--- src/rtl/decode_pkg.sv ---
// Shared definitions for the multicycle ARM-subset controller.
// Holds the FSM state encoding, ALU control codes, data-processing cmd
// encodings and small decode helpers used by decode_mc_iter.
// Optional feature macro consumed elsewhere: DECODE_LONGMUL_EN.
package decode_pkg;

    typedef enum logic [3:0] {
        S_FETCH   = 4'd0,
        S_DECODE  = 4'd1,
        S_MEMADR  = 4'd2,
        S_MEMRD   = 4'd3,
        S_MEMWB   = 4'd4,
        S_MEMWR   = 4'd5,
        S_EXER    = 4'd6,
        S_EXEI    = 4'd7,
        S_EXEWAIT = 4'd8,
        S_ALUWB   = 4'd9,
        S_ALUWBHI = 4'd10,
        S_BRANCH  = 4'd11,
        S_UNK     = 4'd12
    } state_e;

    // ALU control codes (3-bit, zero-extended to the port width)
    localparam logic [2:0] ALU_ADD  = 3'b000;
    localparam logic [2:0] ALU_SUB  = 3'b001;
    localparam logic [2:0] ALU_AND  = 3'b010;
    localparam logic [2:0] ALU_ORR  = 3'b011;
    localparam logic [2:0] ALU_DIV  = 3'b100;
    localparam logic [2:0] ALU_UMUL = 3'b101;
    localparam logic [2:0] ALU_SMUL = 3'b110;
    localparam logic [2:0] ALU_MUL  = 3'b111;

    // Data-processing cmd field encodings (Funct[4:1])
    localparam logic [3:0] CMD_ADD  = 4'b0100;
    localparam logic [3:0] CMD_SUB  = 4'b0010;
    localparam logic [3:0] CMD_AND  = 4'b0000;
    localparam logic [3:0] CMD_ORR  = 4'b1100;
    localparam logic [3:0] CMD_MUL  = 4'b1001;
    localparam logic [3:0] CMD_SMUL = 4'b1101;
    localparam logic [3:0] CMD_UMUL = 4'b1111;
    localparam logic [3:0] CMD_DIV  = 4'b0001;

    // Map a cmd onto its ALU code; unrecognised cmds execute as ADD
    function automatic logic [2:0] alu_decode(input logic [3:0] cmd);
        logic [2:0] code;
        case (cmd)
            CMD_ADD:  code = ALU_ADD;
            CMD_SUB:  code = ALU_SUB;
            CMD_AND:  code = ALU_AND;
            CMD_ORR:  code = ALU_ORR;
            CMD_MUL:  code = ALU_MUL;
            CMD_SMUL: code = ALU_SMUL;
            CMD_UMUL: code = ALU_UMUL;
            CMD_DIV:  code = ALU_DIV;
            default:  code = ALU_ADD;
        endcase
        return code;
    endfunction

    // Cmds handled by the variable-latency iterative unit
    function automatic logic is_iter(input logic [3:0] cmd);
        return (cmd == CMD_MUL) || (cmd == CMD_SMUL) ||
               (cmd == CMD_UMUL) || (cmd == CMD_DIV);
    endfunction

    // Cmds producing a 64-bit result with a high word
    function automatic logic is_long(input logic [3:0] cmd);
        return (cmd == CMD_SMUL) || (cmd == CMD_UMUL);
    endfunction

endpackage

--- src/rtl/exe_wait_timer.sv ---
// Wait-cycle counter for the iterative EXECUTE phase.
// Ports:
//   clk, reset  clock / asynchronous active-high reset
//   active      controller is in EXEWAIT this cycle
//   done        iterative unit reports result valid
//   expire_c    combinational: this EXEWAIT cycle is the last one allowed
//   timeout     sticky: an iterative op was forced complete by the limit
module exe_wait_timer #(
    parameter int unsigned EXE_TIMEOUT = 32
) (
    input  logic clk,
    input  logic reset,
    input  logic active,
    input  logic done,
    output logic expire_c,
    output logic timeout
);

    localparam int unsigned CNT_W = (EXE_TIMEOUT > 2) ? $clog2(EXE_TIMEOUT) : 1;
    localparam logic [CNT_W-1:0] CNT_LAST = CNT_W'(EXE_TIMEOUT - 1);

    logic [CNT_W-1:0] cnt;

    assign expire_c = active && (cnt == CNT_LAST);

    // Count while waiting; clear on exit so every op starts from zero
    always_ff @(posedge clk or posedge reset) begin
        if (reset) begin
            cnt     <= '0;
            timeout <= 1'b0;
        end else begin
            if (active && !done && !expire_c) begin
                cnt <= cnt + CNT_W'(1);
            end else begin
                cnt <= '0;
            end
            // A result arriving on the final cycle still counts as on time
            if (expire_c && !done) begin
                timeout <= 1'b1;
            end
        end
    end

endmodule

--- src/rtl/decode_mc_iter.sv ---
// Multicycle ARM-subset controller: main Moore FSM plus ALU/flag decode,
// with a variable-latency EXECUTE for iterative MUL/SMUL/UMUL/DIV.
// Ports:
//   clk, reset           clock / asynchronous active-high reset
//   Op, Funct, Rd        instruction fields instr[27:26], [25:20], [15:12]
//   MulDone              iterative unit result valid (used only in EXEWAIT)
//   FlagW                flag write enables {NZ,CV}
//   PCS NextPC RegW MemW IRWrite AdrSrc ALUSrcA   single-bit enables/selects
//   ResultSrc ALUSrcB ImmSrc RegSrc               2-bit selects
//   ALUControl           ALU operation code
//   MulStart             one-cycle launch pulse for the iterative unit
//   RegWHi               write the high result word
//   ExeTimeout           sticky iterative-op timeout flag
// Build option: DECODE_LONGMUL_EN adds the ALUWBHI high-word writeback for
// SMUL/UMUL; without it RegWHi is tied low.
module decode_mc_iter
    import decode_pkg::*;
#(
    parameter int unsigned ALUCTRL_W   = 3,
    parameter int unsigned EXE_TIMEOUT = 32
) (
    input  logic                 clk,
    input  logic                 reset,
    input  logic [1:0]           Op,
    input  logic [5:0]           Funct,
    input  logic [3:0]           Rd,
    input  logic                 MulDone,
    output logic [1:0]           FlagW,
    output logic                 PCS,
    output logic                 NextPC,
    output logic                 RegW,
    output logic                 MemW,
    output logic                 IRWrite,
    output logic                 AdrSrc,
    output logic [1:0]           ResultSrc,
    output logic [1:0]           ALUSrcB,
    output logic [1:0]           ImmSrc,
    output logic [1:0]           RegSrc,
    output logic                 ALUSrcA,
    output logic [ALUCTRL_W-1:0] ALUControl,
    output logic                 MulStart,
    output logic                 RegWHi,
    output logic                 ExeTimeout
);

    state_e     state, state_n;
    logic [3:0] cmd;
    logic       iflag, sflag, iter;
    logic       branch;
    logic       expire_c;

    assign cmd   = Funct[4:1];
    assign iflag = Funct[5];
    assign sflag = Funct[0];
    assign iter  = is_iter(cmd);

    exe_wait_timer #(.EXE_TIMEOUT(EXE_TIMEOUT)) u_timer (
        .clk      (clk),
        .reset    (reset),
        .active   (state == S_EXEWAIT),
        .done     (MulDone),
        .expire_c (expire_c),
        .timeout  (ExeTimeout)
    );

    // State register
    always_ff @(posedge clk or posedge reset) begin
        if (reset) begin
            state <= S_FETCH;
        end else begin
            state <= state_n;
        end
    end

    // Next-state and Moore output decode
    always_comb begin
        state_n    = state;
        IRWrite    = 1'b0;
        NextPC     = 1'b0;
        RegW       = 1'b0;
        MemW       = 1'b0;
        RegWHi     = 1'b0;
        MulStart   = 1'b0;
        branch     = 1'b0;
        FlagW      = 2'b00;
        AdrSrc     = 1'b0;
        ALUSrcA    = 1'b0;
        ALUSrcB    = 2'b00;
        ResultSrc  = 2'b00;
        ALUControl = '0;
        ImmSrc     = Op;
        RegSrc     = {Op == 2'b01, Op == 2'b10};
        PCS        = 1'b0;

        case (state)
            S_FETCH: begin
                IRWrite   = 1'b1;
                NextPC    = 1'b1;
                ALUSrcA   = 1'b1;
                ALUSrcB   = 2'b10;
                ResultSrc = 2'b10;
                state_n   = S_DECODE;
            end
            S_DECODE: begin
                ALUSrcA   = 1'b1;
                ALUSrcB   = 2'b10;
                ResultSrc = 2'b10;
                case (Op)
                    2'b01:   state_n = S_MEMADR;
                    2'b00:   state_n = iflag ? S_EXEI : S_EXER;
                    2'b10:   state_n = S_BRANCH;
                    default: state_n = S_UNK;
                endcase
            end
            S_MEMADR: begin
                ALUSrcB = 2'b01;
                state_n = sflag ? S_MEMRD : S_MEMWR;
            end
            S_MEMRD: begin
                AdrSrc  = 1'b1;
                state_n = S_MEMWB;
            end
            S_MEMWB: begin
                RegW      = 1'b1;
                ResultSrc = 2'b01;
                state_n   = S_FETCH;
            end
            S_MEMWR: begin
                AdrSrc  = 1'b1;
                MemW    = 1'b1;
                state_n = S_FETCH;
            end
            S_EXER, S_EXEI: begin
                ALUSrcB    = (state == S_EXEI) ? 2'b01 : 2'b00;
                ALUControl = ALUCTRL_W'(alu_decode(cmd));
                if (iter) begin
                    // Flags wait for the iterative result in ALUWB
                    MulStart = 1'b1;
                    state_n  = S_EXEWAIT;
                end else begin
                    FlagW   = {2{sflag}};
                    state_n = S_ALUWB;
                end
            end
            S_EXEWAIT: begin
                // Keep operand select stable while the iterative unit runs
                ALUSrcB    = {1'b0, iflag};
                ALUControl = ALUCTRL_W'(alu_decode(cmd));
                if (MulDone || expire_c) begin
                    state_n = S_ALUWB;
                end
            end
            S_ALUWB: begin
                RegW       = 1'b1;
                ALUControl = ALUCTRL_W'(alu_decode(cmd));
                if (iter) begin
                    FlagW = {2{sflag}};
                end
`ifdef DECODE_LONGMUL_EN
                state_n = (iter && is_long(cmd)) ? S_ALUWBHI : S_FETCH;
`else
                state_n = S_FETCH;
`endif
            end
            S_ALUWBHI: begin
                RegWHi     = 1'b1;
                ALUControl = ALUCTRL_W'(alu_decode(cmd));
                state_n    = S_FETCH;
            end
            S_BRANCH: begin
                ALUSrcB   = 2'b01;
                ResultSrc = 2'b10;
                branch    = 1'b1;
                state_n   = S_FETCH;
            end
            S_UNK: begin
                state_n = S_FETCH;
            end
            default: begin
                state_n = S_FETCH;
            end
        endcase

`ifndef DECODE_LONGMUL_EN
        RegWHi = 1'b0;
`endif

        // Suppress every write/launch while reset is held
        if (reset) begin
            IRWrite  = 1'b0;
            NextPC   = 1'b0;
            RegW     = 1'b0;
            MemW     = 1'b0;
            RegWHi   = 1'b0;
            MulStart = 1'b0;
            FlagW    = 2'b00;
            branch   = 1'b0;
        end

        PCS = ((Rd == 4'hF) && RegW) || branch;
    end

endmodule

--- config.mk ---
export PLATFORM = asap7
export DESIGN_NAME = decode_mc_iter
export DESIGN_NICKNAME = d
export VERILOG_FILES = /design/src/rtl/decode_pkg.sv /design/src/rtl/exe_wait_timer.sv /design/src/rtl/decode_mc_iter.sv
export SDC_FILE = /design/constraint.sdc
export NUM_CORES = 1
export LEC_CHECK = 0
export BUFFER_PORTS_ARGS = -buffer_cell BUFx2_ASAP7_75t_R
export CAP_MARGIN = 25
export CORE_ASPECT_RATIO = 1.4
export CORE_MARGIN = 1
export CORE_UTILIZATION = 30
export CORNER = TC
export DETAILED_ROUTE_END_ITERATION = 16
export PLACE_DENSITY_LB_ADDON = 0.05
export REMOVE_ABC_BUFFERS = 1
export SLEW_MARGIN = 5
export SYNTH_ARGS = -nofsm -noshare
export SYNTH_HDL_FRONTEND = slang
export SYNTH_SLANG_ARGS = --single-unit
--- constraint.sdc ---
# times in ps, capacitances in fF
create_clock -name clk -period 360 [get_ports clk]
set_input_delay 36 -clock clk [delete_from_list [all_inputs] [get_ports clk]]
set_output_delay 36 -clock clk [all_outputs]
set_load 1 [all_outputs]
======== Yosys cells after proc, flatten, opt, wreduce, memory -nomap -nowiden ========
Memories as Yosys holds them, arrays and structs flattened.
Cells that the tools add are included.
cells by class
  multiplexer cells ....................... 28
  add/subtract/negate cells ............... 1
  equal/unequal tests ..................... 20
  reduce and logical (&&, ||, !) cells .... 20
operator list
  cell                                                  number
  equality test 4 bit (second input constant)           8
  case mux 4 bit (6 select lines)                       1
  equality test 4 x 3 -> 1 bit (second input constant)  4
  2-to-1 mux 1 bit                                      16
  case mux 3 bit (4 select lines)                       1
  case mux 4 bit (3 select lines)                       1
  OR reduction 2 bit                                    5
  equality test 4 x 1 -> 1 bit (second input constant)  2
  equality test 4 x 2 -> 1 bit (second input constant)  2
  case mux 2 bit (2 select lines)                       2
  case mux 2 bit (4 select lines)                       1
  2-to-1 mux 2 bit                                      3
  adder 5 x 1 -> 5 bit (second input constant)          1
  equality test 5 bit (second input constant)           1
  logical AND 1 bit                                     5
  logical OR 1 bit                                      5
  2-to-1 mux 5 bit                                      1
  zero test 4 bit                                       1
  2-to-1 mux 4 bit                                      1
  2-to-1 mux 3 bit                                      1
  OR reduction 3 bit                                    1
  equality test 2 x 1 -> 1 bit (second input constant)  1
  equality test 2 bit (second input constant)           1
  zero test 1 bit                                       2
  2 further kinds                                       2
storage, ports and cells
  ROM bits ................................ 192
  memories ................................ 4
  output and inout bits ................... 23
  bits in registers ....................... 10
memory list
  name             depth  width  read ports  clocked after Yosys merged registers in  wr ports  RTL line          source
  (no name shown)  16     3      1           0                                        0         decode_pkg.sv:46  case (cmd)
  (no name shown)  16     3      1           0                                        0         decode_pkg.sv:46
  (no name shown)  16     3      1           0                                        0         decode_pkg.sv:46
  (no name shown)  16     3      1           0                                        0         decode_pkg.sv:46

======== Logic depth before layout (Yosys ltp) ========
Gate-level depths: netlist of the first run.
  word-level depth ........................ 7
  mapped depth ............................ 6

======== Hierarchy ========
Synthesis of the first run repeated with hierarchy kept, for this count alone.
unflattened totals
  cells, all modules ...................... 111
  area, all modules ....................... 13.297 µm²
by module, submodules not included
  module          instances  cells each  seq. area each (µm²)  area each (µm²)
  decode_mc_iter  1          85          1.516                 9.317
  exe_wait_timer  1          26          2.274                 3.980

======== Worst setup path before layout of the first run ========
Ideal clock, no wire load.
  path kind ............................... register to output
  start point ............................. register state[2]
  end point ............................... output port FlagW[1]
  path buffers ............................ 2
  required time ........................... 324.0 ps
  cell stages (with the launch flop) ...... 7
  slack ................................... 123.2 ps
  arrival time ............................ 200.8 ps
  cell sequence ........................... DFFASRHQNx1 > BUFx3 > NOR2x1 > NAND2x1 > NOR2x1 > OA211x2 > BUFx2
between the ends
  word-level cells in the longest chain between the ends .. 4
ends and longest elaborated chain
  item                                 RTL line               source
  from (decl)                          decode_mc_iter.sv:46   state_e state, state_n;
  from (signal assigned)               decode_mc_iter.sv:71   state <= state_n;
  equality test 4 x 3 -> 1 bit         decode_mc_iter.sv:95   case (state)
  OR reduction 2 bit                   decode_mc_iter.sv:95
  case mux 2 bit (2 select lines) (*)  decode_mc_iter.sv:95
  2-to-1 mux 2 bit (*)                 decode_mc_iter.sv:189  if (reset) begin
  to (decl)                            decode_mc_iter.sv:28   output logic [1:0] FlagW,
Every way passes the cells marked *; elsewhere a longest branch is shown, timed or not.

======== Worst setup path after layout of the first run ========
  start point ............................. register state[3]
  end point ............................... output port PCS
between the ends
  word-level cells in the longest chain between the ends .. 6
ends and longest elaborated chain
  item                                                                        RTL line               source
  equality test 4 bit / equality test 4 x 3 -> 1 bit (equally long branches)  decode_mc_iter.sv:95
  OR reduction 2 bit (no source line)                                         --
  2-to-1 mux 1 bit                                                            decode_mc_iter.sv:95
  2-to-1 mux 1 bit                                                            decode_mc_iter.sv:189
  logical AND 1 bit                                                           decode_mc_iter.sv:200  PCS = ((Rd == 4'hF) && RegW) || branch;
  logical OR 1 bit (*)                                                        decode_mc_iter.sv:200
  to (decl)                                                                   decode_mc_iter.sv:29   output logic PCS,
Marked as above.

==> results of run 1 <==
[cell type report]
cell class | count | area (µm²) | area share (%)
Tie cell | 11 | 0.481 | 2.85
Sequential cell | 10 | 3.79 | 22.5
Tap cell | 56 | 1.63 | 9.69
Multi-Input combinational cell | 71 | 7.42 | 44.0
Clock buffer | 3 | 0.219 | 1.30
Inverter | 11 | 0.510 | 3.03
Timing Repair Buffer | 38 | 2.80 | 16.6
[cells in the final DEF, fill, tap and decap left out]
cell,instances
AO32x1,1
AND5x1,1
OA33x2,1
NOR2x1,5
DFFASRHQNx1,10
BUFx3,2
XNOR2x2,3
AND2x2,9
INVx1,10
AO21x1,5
NOR2x2,1
AND3x2,2
AND3x1,10
OR4x1,2
OAI21x1,3
NAND2x1,2
OA21x2,2
TIEHIx1,10
AOI21x1,2
XOR2x2,4
AND4x1,5
OR3x1,1
AO22x1,1
TIELOx1,1
OA211x2,6
OR2x2,5
INVx3,1
BUFx2,39
[registers in the layout, indices dropped and copies added (netlist names)]
register / cells
state: 4
u_timer.cnt: 5
u_timer.timeout: 1
[layer usage]
metal  global-route usage (%)  wire, µm  part of all wire [%]
M6                          0         0                     0
M7                          0         0                     0
M3                       10.2       147                    49
M4                       2.12        26                   8.6
M2                       10.2       109                    36
M5                       3.03        18                   5.9
[worst max path at each step]
stage / end / slack, ps / depth (start not counted)
2_1_floorplan: FlagW[0] / 117 / 4
3_3_place_gp: u_timer.cnt[2] / 96 / 4
3_5_place_dp: PCS / 99 / 5
4_1_cts: PCS / 50 / 5
5_1_grt: FlagW[0] / 40 / 5
6_report: PCS / 51 / 5
[power groups by stage]
stage               registers (mW)  clock network, mW  logic, mW
floorplan                   0.0552                  0     0.0831
global placement            0.0558                  0      0.123
detailed placement          0.0559                  0      0.122
CTS                         0.0551             0.0203      0.122
global route                0.0568             0.0216      0.128
finish                      0.0554             0.0192      0.121
[worst register-to-register path: cells and delay by family, from the launching register on]
kind / cells / stage delay [ps]
flip-flops: 1 / 95
AND/OR/NAND/NOR: 3 / 109
buffers and inverters: 1 / 43
[cell families (layout without fill, tap and decap cells)]
family / after synthesis / in the layout
AOI/OAI and AO/OA: 21 / 21
xor gates and xnor gates: 7 / 7
buffers and inverters: 22 / 52
DFF: 10 / 10
other: 2 / 11
and+or+nand+nor: 43 / 43
[synth_stat cells (2+ instances only)]
cell	number
AND4x1	5
XNOR2x2	3
OA211x2	6
XOR2x2	4
AOI21x1	2
OR2x2	5
NAND2x1	2
DFFASRHQNx1	10
AO21x1	5
BUFx2	6
OA21x2	2
BUFx6f	2
NOR2x1	5
AND3x1	10
OR4x1	2
AND3x2	2
INVx1	10
AND2x2	9
BUFx3	2
OAI21x1	3
==> summary.md, run 1 <==
| Metric | Value |
|---|---|
| Status | finished, final reports clean |
| Seq pwr share | 28.3% |
| Fill cells | 235 |
| Total routed wirelength | approximately 300 µm |
| Area grow syn2layout | 31.4% |
| CP Launch Point | state[3] |
| Gr usage total | roughly 5.2% |
| Crit path DAT | ~270 ps |
| Max-slew violations | 0 |
| # diodes | 0 |
| DR iter-0 viols | 5 |
| Area share of the largest cell type after synthesis | 29.5% |
| Reg clk slew, reported paths | 19 ps |
| PnR worst setup slack | approximately 51 ps |
| CTS tree | built |
| Vias in the first global route | 1,042 |
| Switching power | ~0.085 mW |
| CTS root buf | BUFx2 |
| Setup Skew | 2.47 ps |
| Fin cells | 200 |
| Setup_tns | 0 ps |
| Post-route total power | 0.196 mW |
| Mean routed wirelength per cell | 1.52 µm |
| Placed cells | 197 |
| Tmin final | just over 300 ps |
| Hold Path Class | input port to asynchronous set/reset pin |
| Post-route cell area | around 17 µm² |
| # DRC | 0 |
| Num CTS Buffers | 3 |
| Worst-Margin Slew | between 100 and 150 ps |
| Crit-path max FO | 12 |
| Worst path bufs/invs | 1 |
| R2R setup slack | about 100 ps |
| Pint | 0.111 mW |
| Die X | 7.53 µm |
| Post-synthesis xor/xnor area fraction | around 8.8% |
| Worst-path cell chain | NOR2x1 > AND2x2 > AO21x1 > AO32x1 > BUFx2 |
| Seq cells post-synth | 10 |
| Post-DP Area | 16.6 µm² |
| Post-synthesis cell type count | 30 |
| Syn_area_per_cell | 0.122 µm² |
| Vias | 1,076 |
| Max-Slew Margin vs Limit | 67.1% |
| Final Setup Violations | 0 |
| Cell count after synthesis | ~110 |
| R2R cell count | 4 |
| Post-CTS Setup Inserts | 0 |
| Synthesized area | between 10 and 15 µm² |
| Yosys top cell by area | DFFASRHQNx1 |
| Max stage delay on crit path | 96 ps |
| Largest net degree at the start of global routing | 15 |
| CP delay by family, top | flip-flops |
| Setup crit end kind | output port |
| Utilization after layout | 40.9% |
| Insertion delay to the later sink of the worst-skew pair | 39 ps |
| Combinational Power Share | roughly 62% |
| Die area | 73.3 µm² |
| Die Ht | 9.74 µm |
| Core Box Area | approximately 41 µm² |
| Dominant synthesized flop cell | DFFASRHQNx1 |
| Slowest stage cell on the critical path | DFFASRHQNx1 |
| Setup CP Type | register to output port |
| Final Hold Fails | 0 |
| GR Overflow Total | 0 |
| PwrDens | 11,600 nW/µm² |
| Leak | 12.6 nW |
| Hold slack final | 3.69 ps |
| Ports | 38 |
| Clock Sinks | 10 |
| Post-route clock period utilization | 85.8% |
| Adder-cell share of the synthesized area | 0% |
| Via/cell ratio | 5.38 |
| Max cap viols | 0 |
| Router iterations before antenna repair | 2 |
| Ys Warns | 1 |
| Post-CTS Resized | 0 |
| Crit path launch type | register |
| Port Buf Inserts | 36 |
| RSZ-0062 raised after global routing | no |
| Complex-gate fraction of the synthesized area | between 10% and 20% |
| Max clock buf depth | 2 |
| First-pass GRT wire length | slightly below 500 µm |
| Switching share of total power | ~43% |
| Gpl congestion | 0.491 |
| DP Wirelength | 253 µm |
| FMAX | 3.24 GHz |
| Area contributors post-synth | DFFASRHQNx1, AND3x1, AND2x2 |
| Nets@finish | 161 |
| Synth async-reset ratio | 100% |
| CTS Hold Bufs | 0 |
| Clk pwr share | under 10% |
| Initial core utilization | 31.1% |
| Largest family of logic cells by synthesized area | simple AND/OR/NAND/NOR gates |
| Reg2reg start | state[0] |
| Worst Path Required | 324 ps |
| Share of post-route cells with drive strength above 1 | 52.1% |
| Max IR drop VDD | 0.00381 V |
| Place WS | 99.0 ps |
| Post-synthesis sequential area ratio | 29.5% |
| FP Rows | 28 |
| R2R Path End | u_timer.cnt[2] |
| H-Tree Level Count | 1 |
| Post-synthesis simple-gate area fraction | 31.0% |
| Post-route ant nets | 0 |
No activity file was read; power rests on OpenSTA's default activity.
==> run 2: changes to the inputs <==
--- a/config.mk
+++ b/config.mk
@@ -17,4 +17,6 @@
 export SLEW_MARGIN = 5
 export SYNTH_ARGS = -nofsm -noshare
 export SYNTH_HDL_FRONTEND = slang
+export SYNTH_HIERARCHICAL = 1
+export SYNTH_MINIMUM_KEEP_SIZE = 0
 export SYNTH_SLANG_ARGS = --single-unit
==> run 2 against run 1 <==
Against the previous run:
- largest cell class unchanged
- global-route usage down 0.31 points
- first-iteration DRC count rose to 7.2 times the previous value
- core utilization down 0.24 points
- flip-flop and latch count unchanged
- synthesized area up 3.6%
- maximum frequency up 2.6%
- critical path type unchanged
- clock skew down 0.082 ps
- sequential power down 5.8%
- via count up 3.8%
- setup slack better by 7.8 ps
- cell count up 2.5%
==> summary.md, run 2 <==
| Metric | Value |
|---|---|
| Status | finished, final reports clean |
| DP Wirelength | 250 µm (-1.1%) |
| Post-synthesis simple-gate area fraction | 32.5% (+1.4 points) |
| Wl on M2 | 97 µm (-11%) |
| Largest family of logic cells by synthesized area | simple AND/OR/NAND/NOR gates |
| CTS root buf | BUFx2 |
| Setup Skew | 2.39 ps (-0.0824 ps) |
| M3 wire length | 150 µm (+2.0%) |
| Hold slack final | 4.02 ps (+0.333 ps) |
| Final Setup Violations | 0 (unchanged) |
| DR WL M4 | 28 µm (+7.7%) |
| Largest Register | u_timer/cnt |
| Gr usage total | 4.91% (-0.31 points) |
| Area contributors post-synth | DFFASRHQNx1, AND3x1, AND2x2 |
| Post-CTS Resized | 0 (unchanged) |
| Post-synthesis cell type count | 31 (+3.3%) |
| Crit path DAT | 265 ps (-8 ps) |
| # DRC | 0 (unchanged) |
| PwrDens | 11,900 nW/µm² (+2.1%) |
| Router iterations before antenna repair | 3 (+1) |
| Place WS | 103 ps (+4.04 ps) |
| Commonest cells post-synth | AND3x1, INVx1, AND2x2, DFFASRHQNx1, BUFx2 |
| Via/cell ratio | 5.45 (+1.3%) |
| Placed cells | 202 (+2.5%) |
| CTS Hold Bufs | 0 (unchanged) |
| Ports | 38 (unchanged) |
| Post-route clock period utilization | 83.6% (-2.2 points) |
| Max cap viols | 0 (unchanged) |
| First-pass GRT wire length | 483 µm (-1.8%) |
| Yosys top cell by area | DFFASRHQNx1 |
| Largest net degree at the start of global routing | 14 (-1) |
| Complex-gate fraction of the synthesized area | 18.5% (+0.46 points) |
| Hold Path Class | input port to asynchronous set/reset pin |
| Insertion delay to the later sink of the worst-skew pair | 38 ps (about the same) |
| Setup crit end kind | output port |
| Die X | 7.63 µm (+1.3%) |
| Core Box Area | 42.0 µm² (+2.0%) |
| Fill cells | 252 (+7.2%) |
| Die Ht | 9.88 µm (+1.4%) |
| Most common cell after layout, fill and taps aside | BUFx2 |
| Most common cell in the synthesized netlist | AND3x1 |
| R2R setup slack | 106 ps (+8 ps) |
| Syn_area_per_cell | 0.120 µm² (-2.0%) |
| Fin cells | 205 (+2.5%) |
| Vias in the first global route | 1,137 (+9.1%) |
| Port Buf Inserts | 36 (unchanged) |
| Area grow syn2layout | 28.5% |
| CTS tree | built |
| Worst Path Required | 324 ps (about the same) |
| PnR worst setup slack | 59.0 ps (+7.80 ps) |
| Worst-path cell chain | INVx2 > OA21x2 > AO21x1 > AND3x1 > BUFx2 |
| Worst-Margin Slew | 106 ps (+1.03 ps) |
| Max-Slew Margin vs Limit | 66.8% (-0.32 points) |
| Most frequent cells in the layout | BUFx2, AND3x1, INVx1 |
| Tmin final | 301 ps (-7.80 ps) |
| Die area | 75.3 µm² (+2.8%) |
| GR Overflow Total | 0 (unchanged) |
| CP delay by family, top | flip-flops |
| Share of post-route cells with drive strength above 1 | 52.3% (+0.27 points) |
| Initial core utilization | 31.6% (+0.51 points) |
| Slowest stage cell on the critical path | DFFASRHQNx1 |
| Reg2reg start | state[3] |
| FP Rows | 28 (unchanged) |
| Max FFs per register | 5 (unchanged) |
| Post-CTS Setup Inserts | 0 (unchanged) |
| Setup_tns | 0 ps (unchanged) |
| Post-synthesis xor/xnor area fraction | 4.82% (-3.9 points) |
| Post-synthesis sequential area ratio | 28.5% (-1.0 points) |
| Regs by FF count | u_timer/cnt (5), state (4), u_timer/timeout (1) |
| DR iter-0 viols | 36 (+31) |
| Max clock buf depth | 2 (unchanged) |
| RSZ-0062 raised after global routing | no |
| Area share of the largest cell type after synthesis | 28.5% (-1.0 points) |
| Synth async-reset ratio | 100% (unchanged) |
| Crit-path max FO | 13 (+1) |
| Synthesized area | 13.3 µm² (+3.6%) |
| Cell count after synthesis | 111 (+5.7%) |
| Max-slew violations | 0 (unchanged) |
| Seq cells post-synth | 10 (unchanged) |
| Dominant synthesized flop cell | DFFASRHQNx1 |
| Max IR drop VDD | 0.00385 V (+1.3%) |
| # diodes | 0 (unchanged) |
| Ys Warns | 33 (+32) |
| Final Hold Fails | 0 (unchanged) |
| Crit path launch type | register |
| FMAX | 3.32 GHz (+2.6%) |
| Utilization after layout | 40.6% (-0.24 points) |
| Clock Sinks | 10 (unchanged) |
| Worst path bufs/invs | 2 (+1) |
| Leak | 12.9 nW (+2.0%) |
| Vias | 1,117 (+3.8%) |
| R2R cell count | 4 (unchanged) |
| Total routed wirelength | 298 µm (-1.7%) |
| Gpl congestion | 0.493 (+0.24%) |
| Setup CP Type | register to output port |
| R2R Path End | u_timer/cnt[4] |
| Adder-cell share of the synthesized area | 0% (unchanged) |
| Post-route ant nets | 0 (unchanged) |
| Max stage delay on crit path | 98 ps (+2 ps) |
| Num CTS Buffers | 3 (unchanged) |
| Reg clk slew, reported paths | 19 ps (about the same) |
| Nets@finish | 166 (+3.1%) |
| H-Tree Level Count | 1 (unchanged) |
| Mean routed wirelength per cell | 1.45 µm (-4.0%) |
run 2: cell count changes after synthesis, sizes merged, moves of 2 or more:
cell / before / now
AND3: 12 / 16
NOR2: 6 / 4
AOI21: 2 / 0
OA21: 2 / 5
INV: 11 / 14
OR2: 5 / 3
XNOR2: 3 / 1
OR3: 1 / 3
run 2: power by group:
part | total (mW) | internal (mW) | switching, mW | leakage (nW)
sequential | 0.0522 | 0.0332 | 0.0190 | 1.49
combinational | 0.132 | 0.0752 | 0.0566 | 11.2
clock | 0.0189 | 0.00858 | 0.0103 | 0.205
total | 0.203 | 0.117 | 0.0859 | 12.9
run 2: area by class of cell:
class / instances / area, µm² / share of cell area [%]
multi-input combinational: 73 / 7.42 / 43.4
sequential: 10 / 3.79 / 22.2
clock buffer: 3 / 0.219 / 1.28
timing repair buffer: 38 / 2.80 / 16.4
tap: 56 / 1.63 / 9.56
tie: 11 / 0.481 / 2.82
inverter: 14 / 0.744 / 4.35
run 2: kinds of logic after synthesis:
family                 Yosys count
buffers and inverters           25
AND/OR/NAND/NOR                 47
other                            3
flip-flops                      10
AO/OA/AOI/OAI                   22
XOR/XNOR                         4
run 2: worst max path at each step:
stage | start | end | slack, ps | cells past startpoint
after floorplan | state[1] | ALUControl[1] | 119 | 4
after global placement | state[3] | ALUControl[1] | 103 | 5
after detailed placement | state[3] | ALUControl[1] | 103 | 5
after CTS | state[3] | ALUControl[1] | 58 | 5
after global routing | state[3] | ALUControl[1] | 46 | 5
final | state[3] | ALUControl[1] | 59 | 5
run 2: routing by layer:
metal / share of wire [%] / up-vias / track usage (%)
M1: - / 443 / -
M7: 0 / - / 0
M2: 33 / 583 / 8.95
M5: 7.0 / 0 / 3.30
M6: 0 / 0 / 0
M3: 50 / 68 / 9.88
M4: 9.4 / 23 / 1.86
run 2: metrics by stage:
step           total power [mW]  cell area (µm²)
2_1_floorplan             0.143             12.4
3_3_place_gp              0.186             16.9
3_5_place_dp              0.186             16.9
4_1_cts                   0.205             17.1
5_1_grt                   0.214             17.1
6_report                  0.203             17.1
==> run 3: changes to the inputs <==
==> constraint.sdc (replaced) <==
# times in ps, capacitances in fF
create_clock -name clk -period 260 [get_ports clk]
set_input_delay 26 -clock clk [delete_from_list [all_inputs] [get_ports clk]]
set_output_delay 26 -clock clk [all_outputs]
set_load 1 [all_outputs]
==> run 3 against run 2 <==
Against the previous run:
- the run now ends with setup timing unresolved
- critical path depth unchanged
- design area is 12% higher
- core utilization rose by 4.9 points
- sequential share of layout area decreased by 2.4 points
- sequential power rose by 6.3%
- clock-buffer cell count up 1
- global-route usage up 0.31 points
- combinational power rose by 100%
- cell count up 7.3%
- hold slack gained 4.0 ps
==> summary.md, run 3 (same netlist as run 2, synthesis figures left out) <==
| Metric | Value |
|---|---|
| DP Wirelength | 261 µm (+4.4%) |
| Port Buf Inserts | 36 (unchanged) |
| PnR worst setup slack | -7.38 ps (-66.4 ps) |
| Setup crit end kind | output port |
| Crit path DAT | 241 ps (-24 ps) |
| Insertion delay to the later sink of the worst-skew pair | 40 ps (about the same) |
| Total routed wirelength | 322 µm (+8.1%) |
| Worst-Margin Slew | 69.1 ps (-37.2 ps) |
| Via/cell ratio | 5.35 (-1.7%) |
| Slowest stage cell on the critical path | DFFASRHQNx1 |
| Die X | 7.63 µm (unchanged) |
| Most frequent cells in the layout | BUFx2, BUFx3, AND3x1 |
| Initial core utilization | 31.6% (unchanged) |
| # diodes | 0 (unchanged) |
| Crit path launch type | register |
| Max-slew violations | 0 (unchanged) |
| Post-route total power | 0.366 mW (+81%) |
| Max stage delay on crit path | 81 ps (-16 ps) |
| Nets@finish | 180 (+8.4%) |
| R2R setup slack | 19 ps (-87 ps) |
| CP delay by family, top | flip-flops |
| Placed cells | 205 (+1.5%) |
| Max cap viols | 0 (unchanged) |
| FP Rows | 28 (unchanged) |
| Die Ht | 9.88 µm (unchanged) |
| Fin cells | 220 (+7.3%) |
| GR Overflow Total | 0 (unchanged) |
| Status | finished, violations left |
| Reg clk slew, reported paths | 21 ps (+3 ps) |
| Core Box Area | 42.0 µm² (unchanged) |
| H-Tree Level Count | 1 (unchanged) |
| Most common cell after layout, fill and taps aside | BUFx2 |
| Final Hold Fails | 0 (unchanged) |
| Vias | 1,178 (+5.5%) |
| Max clock buf depth | 2 (unchanged) |
| DR iter-0 viols | 28 (-22%) |
| Largest net degree at the start of global routing | 15 (+1) |
| Hold Path Class | input port to asynchronous set/reset pin |
| CTS tree | built |
| Ports | 38 (unchanged) |
| Utilization after layout | 45.6% (+4.9 points) |
| Wl on M2 | 107 µm (+10%) |
| Leak | 16.5 nW (+28%) |
| Setup Skew | 3.07 ps (+0.685 ps) |
| FMAX | 3.74 GHz |
| Router iterations before antenna repair | 2 (-1) |
| First-pass GRT wire length | 511 µm (+5.8%) |
| Num CTS Buffers | 3 (unchanged) |
| Share of post-route cells with drive strength above 1 | 57.9% (+5.6 points) |
| Mean routed wirelength per cell | 1.46 µm (+0.69%) |
| Max IR drop VDD | 0.00466 V (+21%) |
| Worst-path cell chain | BUFx6f > AO21x1 > OA22x2 > AO21x1 > BUFx3 |
| Clock Sinks | 10 (unchanged) |
| Area grow syn2layout | 44.1% |
| Failing checks | setup timing |
| Regs by FF count | u_timer/cnt (5), state (4), u_timer/timeout (1) |
| PwrDens | 19,100 nW/µm² (+61%) |
| DR WL M4 | 23 µm (-18%) |
| Worst Path Required | 234 ps (-90 ps) |
| Setup CP Type | register to output port |
| Largest Register | u_timer/cnt |
| Post-route ant nets | 0 (unchanged) |
| Max FFs per register | 5 (unchanged) |
| Cell mode on critical path | AO21x1 |
| # DRC | 0 (unchanged) |
| Post-route clock period utilization | 103% |
| M3 wire length | 164 µm (+9.3%) |
| Max-Slew Margin vs Limit | 78.4% (+12 points) |
| Die area | 75.3 µm² (unchanged) |
| Crit-path max FO | 7 (-6) |
| Vias in the first global route | 1,155 (+1.6%) |
| Tmin final | around 270 ps |
| Worst path bufs/invs | 2 (unchanged) |
| RSZ-0062 raised after global routing | yes |
| Gpl congestion | 0.511 (+3.8%) |
| CTS root buf | BUFx2 |
| Gr usage total | 5.22% (+0.31 points) |
| Final Setup Violations | 9 (+9) |
==> run 3: cell count changes in the layout (fill, tap and decap cells not counted), sizes merged <==
| cell | before | now |
|---|---|---|
| BUF | 41 | 56 |
==> run 3: repair_timing <==
item / CTS / global route
setup buffers: 7 / 3
cloned: 0 / 1
endpoints found under the hold margin: 10 / 0
endpoints found under the setup margin: 10 / 11
hold buffers: 1 / 0
pin swaps: 7 / 6
resized for setup: 10 / 10
==> run 3: area by class of cell <==
class | count | area, µm²
tie | 11 | 0.481
clock buffer | 4 | 0.394
sequential | 10 | 3.79
inverter | 14 | 0.744
multi-input combinational | 73 | 7.60
tap | 56 | 1.63
fill | 268 | 22.9
timing repair buffer | 52 | 4.52
==> run 3: tightest hold or removal path, delay by kind of cell <==
family,cells,cell delay (ps)
buffers and inverters,3,56
==> run 3: layer usage <==
layer	vias to the layer above	share of wire [%]	global-route usage, %
M3	69	51	10.7
M7	-	0	0
M1	472	-	-
M2	613	33	9.52
M4	24	7.1	1.58
M6	0	0	0
M5	0	8.1	3.63
==> run 3: stage by stage <==
step	setup TNS [ps]	worst slack (ps)	hold WS [ps]	cell area, µm²
global route	-136	-15.7	9.32	19.2
CTS	-44.8	-11.4	8.57	18.4
detailed placement	0	20.2	40.2	17.1
finish	-42.9	-7.38	7.97	19.2
global placement	0	26.0	39.3	17.1
floorplan	0	27.5	17.5	12.4
==> run 3: final timing paths <==
kind,startpoint,end,cells after the start
worst max-delay path,state[3],ALUSrcB[0],5
worst min-delay path,reset,u_timer/cnt[4],3
worst max register to register,state[3],state[0],7
worst min register to register,u_timer/timeout,u_timer/timeout,2
max in group asynchronous,reset,state[2],3
min in group clk,MulDone,u_timer/cnt[1],3
==> run 3: where the power goes <==
group	internal (mW)	switching [mW]	leakage (nW)
Sequential	0.0458	0.00973	1.49
Clock	0.0246	0.0161	0.443
Combinational	0.158	0.112	14.6
Total	0.228	0.138	16.5
